[config.mk]
export PLATFORM = asap7
export DESIGN_NAME = fsm_stim_driver
export DESIGN_NICKNAME = d
export VERILOG_FILES = /design/src/rtl/fsm_stim_driver.sv
export SDC_FILE = /design/constraint.sdc
export NUM_CORES = 1
export LEC_CHECK = 0
export BUFFER_PORTS_ARGS = -buffer_cell BUFx4_ASAP7_75t_R
export CORE_MARGIN = 1
export CORE_UTILIZATION = 45
export CORNER = BC
export DETAILED_ROUTE_END_ITERATION = 6
export PLACE_DENSITY = 0.69
export SYNTH_ARGS = -nofsm -noshare
export SYNTH_HDL_FRONTEND = slang
export SYNTH_SLANG_ARGS = --single-unit
export TNS_END_PERCENT = 10
[constraint.sdc]
# times in ps, capacitances in fF
create_clock -name clk -period 470 [get_ports clk]
set_input_delay 94 -clock clk [delete_from_list [all_inputs] [get_ports clk]]
set_output_delay 94 -clock clk [all_outputs]
set_load 1 [all_outputs]
[src/rtl/fsm_stim_driver.sv]
`default_nettype none
// ============================================================================
// Module      : fsm_stim_driver
// Description : Register-driven stimulus and checker for the three-phase
//               sequence FSM (FIRST -> SECOND -> THIRD -> FIRST). Drives the
//               FSM's restart/pause inputs, counts completed sequences and
//               compares the FSM's even/odd/terminal outputs against an
//               internal shadow model every cycle.
//               Optional: define FSM_STIM_ERR_COUNT_EN to add a saturating
//               8-bit err_count output and abort the run on first mismatch.
// Revision    : 1.0 - initial release
// ============================================================================
module fsm_stim_driver #(
    parameter int CW = 16,
    parameter int PW = 4
) (
    input  logic          clk,
    input  logic          rst_n,
    input  logic          start,
    input  logic          stop,
    input  logic [CW-1:0] num_seq,
    input  logic [PW-1:0] pause_len,
    input  logic          even,
    input  logic          odd,
    input  logic          terminal,
    output logic          restart,
    output logic          pause,
    output logic          busy,
    output logic          done,
    output logic [CW-1:0] seq_count,
    output logic          mismatch,
    output logic          err
`ifdef FSM_STIM_ERR_COUNT_EN
    ,
    output logic [7:0]    err_count
`endif
);

    // Controller states
    localparam logic [1:0] c_ST_IDLE   = 2'd0;
    localparam logic [1:0] c_ST_RUN    = 2'd1;
    localparam logic [1:0] c_ST_HOLD   = 2'd2;
    localparam logic [1:0] c_ST_FINISH = 2'd3;

    // Shadow encoding of the observed FSM
    localparam logic [1:0] c_SH_FIRST  = 2'b11;
    localparam logic [1:0] c_SH_SECOND = 2'b10;
    localparam logic [1:0] c_SH_THIRD  = 2'b01;

    logic [1:0]    r_state;
    logic [1:0]    w_state_next;
    logic [1:0]    r_shadow;
    logic [1:0]    w_shadow_next;
    logic          r_restart;
    logic          r_pause;
    logic          r_done;
    logic          r_mismatch;
    logic          r_err;
    logic [CW-1:0] r_seq_count;
    logic [PW-1:0] r_pcnt;
    logic          r_paused;

    logic          w_restart_next;
    logic          w_pause_next;
    logic          w_done_next;
    logic          w_exp_even;
    logic          w_exp_odd;
    logic          w_exp_term;
    logic          w_diff;
    logic          w_busy;
    logic          w_start_ok;
    logic          w_abort;
    logic          w_term_evt;
    logic          w_last;
    logic          w_pause_go;
    logic          w_hold_end;

    // Shadow transition: mirrors the FSM, driven by the registered controls it sees
    always_comb begin
        w_shadow_next = c_SH_FIRST;
        case (r_shadow)
            c_SH_FIRST:  w_shadow_next = (r_restart | r_pause) ? c_SH_FIRST : c_SH_SECOND;
            c_SH_SECOND: w_shadow_next = r_restart ? c_SH_FIRST :
                                         (r_pause ? c_SH_SECOND : c_SH_THIRD);
            c_SH_THIRD:  w_shadow_next = (!r_restart && r_pause) ? c_SH_THIRD : c_SH_FIRST;
            default:     w_shadow_next = c_SH_FIRST;
        endcase
    end

    assign w_exp_even = (r_shadow == c_SH_SECOND);
    assign w_exp_odd  = (r_shadow == c_SH_FIRST) || (r_shadow == c_SH_THIRD);
    assign w_exp_term = (r_shadow == c_SH_THIRD) && (r_restart || !r_pause);
    assign w_diff     = ({even, odd, terminal} != {w_exp_even, w_exp_odd, w_exp_term});

    assign w_busy     = (r_state != c_ST_IDLE);
    assign w_start_ok = start && (r_state == c_ST_IDLE);
`ifdef FSM_STIM_ERR_COUNT_EN
    // A reported mismatch freezes the run exactly like a stop request
    assign w_abort    = w_busy && (stop || r_mismatch);
`else
    assign w_abort    = w_busy && stop;
`endif
    assign w_term_evt = (r_state == c_ST_RUN) && terminal && (r_shadow == c_SH_THIRD);
    assign w_last     = (num_seq != '0) && ((r_seq_count + CW'(1)) == num_seq);
    // Decide on the shadow's next state so pause is already high while the
    // FSM sits in SECOND; the dwell is then exactly 1+pause_len cycles.
    assign w_pause_go = (r_state == c_ST_RUN) && (w_shadow_next == c_SH_SECOND) &&
                        (pause_len != '0) && !r_paused;
    assign w_hold_end = (r_state == c_ST_HOLD) && (r_pcnt == PW'(1));

    // State register together with the registered FSM controls
    always_ff @(posedge clk or negedge rst_n) begin
        if (!rst_n) begin
            r_state   <= c_ST_IDLE;
            r_restart <= 1'b1;
            r_pause   <= 1'b0;
            r_done    <= 1'b0;
        end else begin
            r_state   <= w_state_next;
            r_restart <= w_restart_next;
            r_pause   <= w_pause_next;
            r_done    <= w_done_next;
        end
    end

    // Next-state logic; abort (stop) outranks sequence completion
    always_comb begin
        w_state_next = r_state;
        case (r_state)
            c_ST_IDLE: begin
                if (start) w_state_next = c_ST_RUN;
            end
            c_ST_RUN: begin
                if (w_abort)                 w_state_next = c_ST_IDLE;
                else if (w_term_evt && w_last) w_state_next = c_ST_FINISH;
                else if (w_pause_go)         w_state_next = c_ST_HOLD;
            end
            c_ST_HOLD: begin
                if (w_abort)         w_state_next = c_ST_IDLE;
                else if (w_hold_end) w_state_next = c_ST_RUN;
            end
            c_ST_FINISH: w_state_next = c_ST_IDLE;
            default:     w_state_next = c_ST_IDLE;
        endcase
    end

    // Output decode from the next state: restart outside RUN/HOLD, pause in HOLD
    always_comb begin
        w_restart_next = 1'b1;
        w_pause_next   = 1'b0;
        w_done_next    = 1'b0;
        case (w_state_next)
            c_ST_RUN:    w_restart_next = 1'b0;
            c_ST_HOLD: begin
                w_restart_next = 1'b0;
                w_pause_next   = 1'b1;
            end
            c_ST_FINISH: w_done_next = 1'b1;
            default: begin
                w_restart_next = 1'b1;
                w_pause_next   = 1'b0;
            end
        endcase
    end

    // Shadow model, sequence counter, pause counter and checker flags
    always_ff @(posedge clk or negedge rst_n) begin
        if (!rst_n) begin
            r_shadow    <= c_SH_FIRST;
            r_seq_count <= '0;
            r_pcnt      <= '0;
            r_paused    <= 1'b0;
            r_mismatch  <= 1'b0;
            r_err       <= 1'b0;
        end else begin
            r_shadow   <= w_shadow_next;
            r_mismatch <= w_diff;
            r_err      <= w_start_ok ? 1'b0 : (r_err | w_diff);

            if (w_start_ok)      r_seq_count <= '0;
            else if (w_term_evt) r_seq_count <= r_seq_count + CW'(1);

            if (w_start_ok || w_term_evt) r_paused <= 1'b0;
            else if (w_pause_go)          r_paused <= 1'b1;

            if (w_pause_go)                    r_pcnt <= pause_len;
            else if (w_state_next == c_ST_HOLD) r_pcnt <= r_pcnt - PW'(1);
            else                               r_pcnt <= '0;
        end
    end

`ifdef FSM_STIM_ERR_COUNT_EN
    logic [7:0] r_err_count;

    // Saturating count of mismatch pulses, cleared when a run starts
    always_ff @(posedge clk or negedge rst_n) begin
        if (!rst_n)                            r_err_count <= 8'd0;
        else if (w_start_ok)                   r_err_count <= 8'd0;
        else if (w_diff && r_err_count != 8'hFF) r_err_count <= r_err_count + 8'd1;
    end

    assign err_count = r_err_count;
`endif

    assign restart   = r_restart;
    assign pause     = r_pause;
    assign busy      = w_busy;
    assign done      = r_done;
    assign seq_count = r_seq_count;
    assign mismatch  = r_mismatch;
    assign err       = r_err;

endmodule
`default_nettype wire
==> results of run 1 <==
[cell type report]
type	count	area share (%)
well taps	60	4.46
repair buffers	48	12.5
inverters	37	4.13
flip-flops and latches	30	29.0
clock inverters	1	0.223
tie cells	30	3.35
clock buffers	7	1.97
multi-input cells	161	44.4
[flip-flops by register name, indices dropped and copies added, names as in the netlist]
| name | flops |
|---|---|
| done | 1 |
| r_shadow | 2 |
| pause | 1 |
| seq_count | 16 |
| r_paused | 1 |
| restart | 1 |
| mismatch | 1 |
| err | 1 |
| r_state | 2 |
| r_pcnt | 4 |
[layer usage]
| metal | share of wire (%) | global-route usage [%] | up-vias |
|---|---|---|---|
| M6 | 0 | 0 | 0 |
| M2 | 38 | 16.0 | 1327 |
| M1 | - | - | 935 |
| M4 | 8.7 | 2.69 | 36 |
| M7 | 0 | 0 | - |
| M3 | 48 | 14.0 | 142 |
| M5 | 4.9 | 2.92 | 0 |
[cells by family (layout without fill, tap and decap cells)]
kind of cell              count (synthesis)  after routing  synth area share [%]
other                                     1             30                 0.140
xor gates and xnor gates                 22             22                  11.4
buffers and inverters                    47             93                  7.92
DFF                                      30             30                  36.3
AOI/OAI and AO/OA                        58             58                  19.9
and+or+nand+nor                          81             81                  24.3
[power by group through the flow]
stage	Combinational [mW]	Sequential, mW	Clock [mW]
floorplan	0.177	0.136	0
global placement	0.212	0.149	0
detailed placement	0.213	0.149	0
CTS	0.214	0.147	0.0768
global route	0.222	0.149	0.0790
finish	0.213	0.146	0.0757
[Yosys cell counts (all sizes together), types with 4 or more instances]
cell	instances
AND2	5
OR5	5
NAND2	8
OR3	18
DFFASRHQN	30
BUF	10
AOI21	7
XNOR2	16
OA211	4
AO32	4
OAI21	9
OA21	10
OR4	12
AND3	17
INV	37
AO21	20
XOR2	6
NOR2	11
[stage by stage]
stage	util [%]	cells	total power [mW]
floorplan	-	268	0.313
global placement	57.3	366	0.361
detailed placement	57.3	366	0.362
CTS	58.6	374	0.437
global route	58.6	374	0.450
finish	58.6	374	0.435
[final timing paths]
path                                           from  slack [ps]  cells after the start                     to
hold reg to reg                r_paused$_DFFE_PN0P_          40                      1   r_paused$_DFFE_PN0P_
setup reg to reg           seq_count[0]$_DFFE_PN0P_         138                      8      restart$_DFF_PN1_
hold / removal                 r_paused$_DFFE_PN0P_          40                      1   r_paused$_DFFE_PN0P_
max in group asynchronous                     rst_n         370                      1  r_shadow[1]$_DFF_PN1_
min in group asynchronous                     rst_n          63                      1    r_pcnt[1]$_DFF_PN0_
setup / recovery           seq_count[0]$_DFFE_PN0P_         138                      8      restart$_DFF_PN1_
==> summary.md, run 1 <==
| Metric | Value |
|---|---|
| Worst setup SP type | `flip-flop` |
| Largest area contributor in the netlist | `DFFASRHQNx1` |
| Final setup violation count | `0` |
| Antenna diode count | `0` |
| Sum of negative setup slack | `0 ps` |
| IO Port Bufs | `48` |
| Final Hold Fails | `0` |
| Leak | `21.3 nW` |
| Max FO, Critical Path | `14` |
| Ys Warns | `1` |
| Crit share post-route | `70.7%` |
| Starting DRC count in detailed routing | `67` |
| DRT antenna net count | `0` |
| CP peak stage delay | `64 ps` |
| Share of layout cells above drive strength 1 | `31.5%` |
| Worst Skew | `3.33 ps` |
| Initial Utilization | `46.8%` |
| RSZ-0062 raised after global routing | `false` |
| Die X-Extent | `10.3 um` |
| First-pass iteration count of the detailed router | `3` |
| Register area share after synthesis | `36.3%` |
| Post-synth ARST share | `100%` |
| Status | `finished, final reports clean` |
| Sw Ratio | `37.2%` |
| Worst rel slew slack | `72.5%` |
| Commonest non-fill, non-tap cell in the layout | `BUFx4` |
| Post-CTS Resized | `0` |
| Tightest Pin Transition | `88.1 ps` |
| Routed WL | `631 um` |
| Pre-CTS setup slack | `143 ps` |
| Vias per inst | `6.52` |
| Combinational share of power | `49.0%` |
| M3 WL | `304 um` |
| Most used DFF post-synth | `DFFASRHQNx1` |
| Final Critical Period | `332 ps` |
| Critical Path RT | `496 ps` |
| Clock Tree Buf Depth | `2` |
| Commonest non-fill, non-tap cells in the layout | `BUFx4, INVx1, DFFASRHQNx1, TIEHIx1, AO21x1` |
| Critical path class | `flip-flop to flip-flop` |
| Synth Register Bits | `30` |
| Multi-input gate area | `17.4 sq um` |
| Clock Pin Slew Worst Setup and Hold Paths | `22 ps` |
| Sequential share of power | `33.6%` |
| Max-slew violations | `0` |
| Hold crit path type | `flip-flop to flip-flop` |
| M4 WL post-DR | `55 um` |
| PwrDens | `11,100 mW/mm^2` |
| First-pass GRT wire length | `1020 um` |
| Max-Cap Viols | `0` |
| Design Area, Final | `39.2 sq um` |
| CTS Sinks | `30` |
| Worst IR Drop VDD | `2.39 mV` |
| Sw Pwr | `0.162 mW` |
| Library cells used by synthesis | `32` |
| Hold_ws | `40.2 ps` |
| Setup bufs post-CTS | `0` |
| WP data arrival | `359 ps` |
| Placer Congestion | `0.555` |
| Wirelength per Cell | `1.69 um` |
| GRT Resource Usage Total | `7.27%` |
| Flip-flop and latch area | `11.4 sq um` |
| Pint | `0.273 mW` |
| Post-Syn Instances | `239` |
| FILL cells | `382` |
| Synth area leaders | `DFFASRHQNx1, XNOR2x2, AO21x1` |
| DP Area | `38.3 sq um` |
| Layout area overhead | `25.3%` |
| Placeable Area | `66.9 sq um` |
| Slowest cell on crit path | `DFFASRHQNx1` |
| Worst-path cell chain | `OR4x1 > OR3x2 > OR4x2 > XNOR2x1 > OR5x1 > OA31x2 > AOI21x1 > XNOR2x1` |
| Post-synth top area share | `36.3%` |
| Vias in the first global route | `2,283` |
| Critical path's top delay family | `simple AND/OR/NAND/NOR gates` |
| H-tree depth | `2` |
| Final setup margin | `138 ps` |
| Clk root buf | `BUFx2` |
| Average size of a mapped cell | `0.131 sq um` |
| Dpl hpwl | `500 um` |
| Worst path buffer plus inverter count | `0` |
| Worst Setup End Kind | `flip-flop` |
| Total congestion overflow | `0` |
| Clock Latency Late Sink | `38 ps` |
| # DRC | `0` |
| Clk pwr share | `17.4%` |
| M2 Wirelength | `239 um` |
| Die area | `107 sq um` |
| Via count | `2,440` |
| Rows | `30` |
| Fin nets | `340` |
| Post-CTS Hold Buffers | `0` |
| Netlist Area Pre-Place | `31.3 sq um` |
| CTS tree | `done` |
| I/O Pins | `49` |
| CP most frequent cell | `XNOR2x1` |
| Maximum clock rate | `3.01 GHz` |
| CTS Buf Count | `5` |
| Pin count of the biggest net entering global routing | `31` |
| Die H | `10.3 um` |
(Power assumes the default switching activity.)
==> inputs of run 2 (changes only) <==
Settings changed: PLACE_DENSITY 0.69 to 0.71.
Clock period 470 ps to 305 ps, I/O delays scaled along.
==> summary.md, run 2 (synthesized netlist as in run 1, its figures left out) <==
| Metric | Value |
|---|---|
| FILL cells | `401 (+5.0%)` |
| Power Total | `0.657 mW (+51%)` |
| RR Endpoint | `restart$_DFF_PN1_` |
| Maximum clock rate | `3.59 GHz (+19%)` |
| RSZ-0062 raised after global routing | `false` |
| Critical Path Source | `seq_count[6]$_DFFE_PN0P_` |
| Vias per inst | `6.54 (+0.27%)` |
| Worst reg2reg path depth | `8 (unchanged)` |
| GRT Resource Usage Total | `7.70% (+0.43 points)` |
| DP Area | `39.5 sq um (+3.0%)` |
| Status | `finished, final reports clean` |
| Post-CTS Hold Buffers | `0 (unchanged)` |
| Clk root buf | `BUFx2` |
| Sum of negative setup slack | `0 ps (unchanged)` |
| R2R setup slack | `26 ps (-111 ps)` |
| H-tree depth | `2 (unchanged)` |
| Critical Path RT | `329 ps (-167 ps)` |
| Starting DRC count in detailed routing | `39 (-42%)` |
| Max-slew violations | `0 (unchanged)` |
| Worst setup SP type | `flip-flop` |
| Reg2reg start | `seq_count[6]$_DFFE_PN0P_` |
| CP peak stage delay | `45 ps (-18 ps)` |
| Placer Congestion | `0.572 (+3.1%)` |
| Critical path class | `flip-flop to flip-flop` |
| Initial Utilization | `46.8% (unchanged)` |
| Layout area overhead | `28.1%` |
| Rows | `30 (unchanged)` |
| Tightest Pin Transition | `68.0 ps (-20.1 ps)` |
| Pin count of the biggest net entering global routing | `31 (unchanged)` |
| Total congestion overflow | `0 (unchanged)` |
| Fin nets | `353 (+3.8%)` |
| Crit share post-route | `91.4% (+21 points)` |
| CP most frequent cell | `XNOR2x1` |
| PwrDens | `16,400 mW/mm^2 (+48%)` |
| Die X-Extent | `10.3 um (unchanged)` |
| Commonest non-fill, non-tap cells in the layout | `BUFx4, INVx1, DFFASRHQNx1, TIEHIx1, AO21x1` |
| First-pass GRT wire length | `1080 um (+6.1%)` |
| Clock Latency Late Sink | `37 ps (about the same)` |
| I/O Pins | `49 (unchanged)` |
| Max FO, Critical Path | `8 (-6)` |
| Multi-input gate area | `17.4 sq um (unchanged)` |
| First-pass iteration count of the detailed router | `2 (-1)` |
| Die H | `10.3 um (unchanged)` |
| Clock Tree Buf Depth | `2 (unchanged)` |
| Share of layout cells above drive strength 1 | `34.0% (+2.5 points)` |
| Vias in the first global route | `2,332 (+2.1%)` |
| Routed WL | `660 um (+4.6%)` |
| Commonest non-fill, non-tap cell in the layout | `BUFx4` |
| Final setup violation count | `0 (unchanged)` |
| Flip-flop and latch area | `11.4 sq um (unchanged)` |
| Setup bufs post-CTS | `0 (unchanged)` |
| CTS Buf Count | `5 (unchanged)` |
| Placeable Area | `66.9 sq um (unchanged)` |
| # DRC | `0 (unchanged)` |
| Worst Skew | `3.08 ps (-0.247 ps)` |
| Slowest cell on crit path | `DFFASRHQNx1` |
| IO Port Bufs | `48 (unchanged)` |
| Wirelength per Cell | `1.71 um (+1.3%)` |
| Worst Setup End Kind | `flip-flop` |
| DRT antenna net count | `0 (unchanged)` |
| Hold crit path type | `input pin to asynchronous set/reset pin` |
| Dpl hpwl | `528 um (+5.6%)` |
| Worst-path cell chain | `OR4x1 > OR3x2 > OR4x2 > XNOR2x1 > OR5x1 > OA31x2 > AOI21x1 > XNOR2x1` |
| Design Area, Final | `40.1 sq um (+2.3%)` |
| CTS tree | `done` |
| Final Critical Period | `279 ps (-53.6 ps)` |
| Clock Pin Slew Worst Setup and Hold Paths | `22 ps (about the same)` |
| Antenna diode count | `0 (unchanged)` |
| Max-Cap Viols | `0 (unchanged)` |
| WP data arrival | `303 ps (-56 ps)` |
| Worst rel slew slack | `78.7% (+6.3 points)` |
| Die area | `107 sq um (unchanged)` |
| Worst IR Drop VDD | `3.52 mV (+47%)` |
| CTS Sinks | `30 (unchanged)` |
| Final Hold Fails | `0 (unchanged)` |
| Post-CTS Resized | `0 (unchanged)` |
| Leak | `22.9 nW (+7.8%)` |
| Via count | `2,525 (+3.5%)` |
| Max FFs per register | `16 (unchanged)` |
-- run 2: changes by cell type in the layout (fill, tap and decap cells not counted), sizes merged --
cell and change:
BUF +12
-- run 2: metrics by stage --
| step | instances | util [%] | hold WS, ps | worst slack (ps) |
|---|---|---|---|---|
| floorplan | 268 | - | 35.2 | 24.1 |
| global placement | 379 | 59.0 | 40.2 | 33.0 |
| detailed placement | 379 | 59.0 | 40.5 | 30.6 |
| CTS | 386 | 59.9 | 31.5 | 27.0 |
| global route | 386 | 59.9 | 29.6 | 22.0 |
| finish | 386 | 59.9 | 28.9 | 26.3 |
-- run 2: routing by layer --
metal	part of all wire [%]	routed length (um)	vias up	track usage (%)
M7	0	0	-	0
M6	0	0	0	0
M5	5.3	35	0	3.23
M4	9.4	62	41	2.43
M3	46	306	161	14.3
M2	39	255	1363	17.8
M1	-	-	960	-
-- run 2: area by class of cell --
type	count	area share (%)
multi-input combinational	161	43.4
sequential	30	28.4
timing repair buffer	61	15.1
tap	60	4.36
inverter	37	4.04
tie	30	3.27
clock buffer	6	1.35
clock inverter	1	0.182
-- run 2: how the worst max path moves through the flow --
stage                              to  slack (ps)  cells after the start
CTS                 restart$_DFF_PN1_          27                      8
detailed placement  restart$_DFF_PN1_          31                      8
global route        restart$_DFF_PN1_          22                      8
global placement    restart$_DFF_PN1_          33                      8
finish              restart$_DFF_PN1_          26                      8
floorplan           restart$_DFF_PN1_          24                      8
-- run 2: where the power goes --
part	switching [mW]	internal, mW	total (mW)	leakage [nW]
registers	0.0441	0.169	0.213	3.18
clock network	0.0517	0.0385	0.0902	0.419
logic	0.153	0.201	0.354	19.3
total	0.249	0.408	0.657	22.9
-- run 2: worst max-delay path, delay by kind of cell (launching register included) --
family | cells | cell delay (ps)
AOI/OAI and AO/OA | 2 | 34
and+or+nand+nor | 4 | 149
xor gates and xnor gates | 2 | 36
DFF | 1 | 45
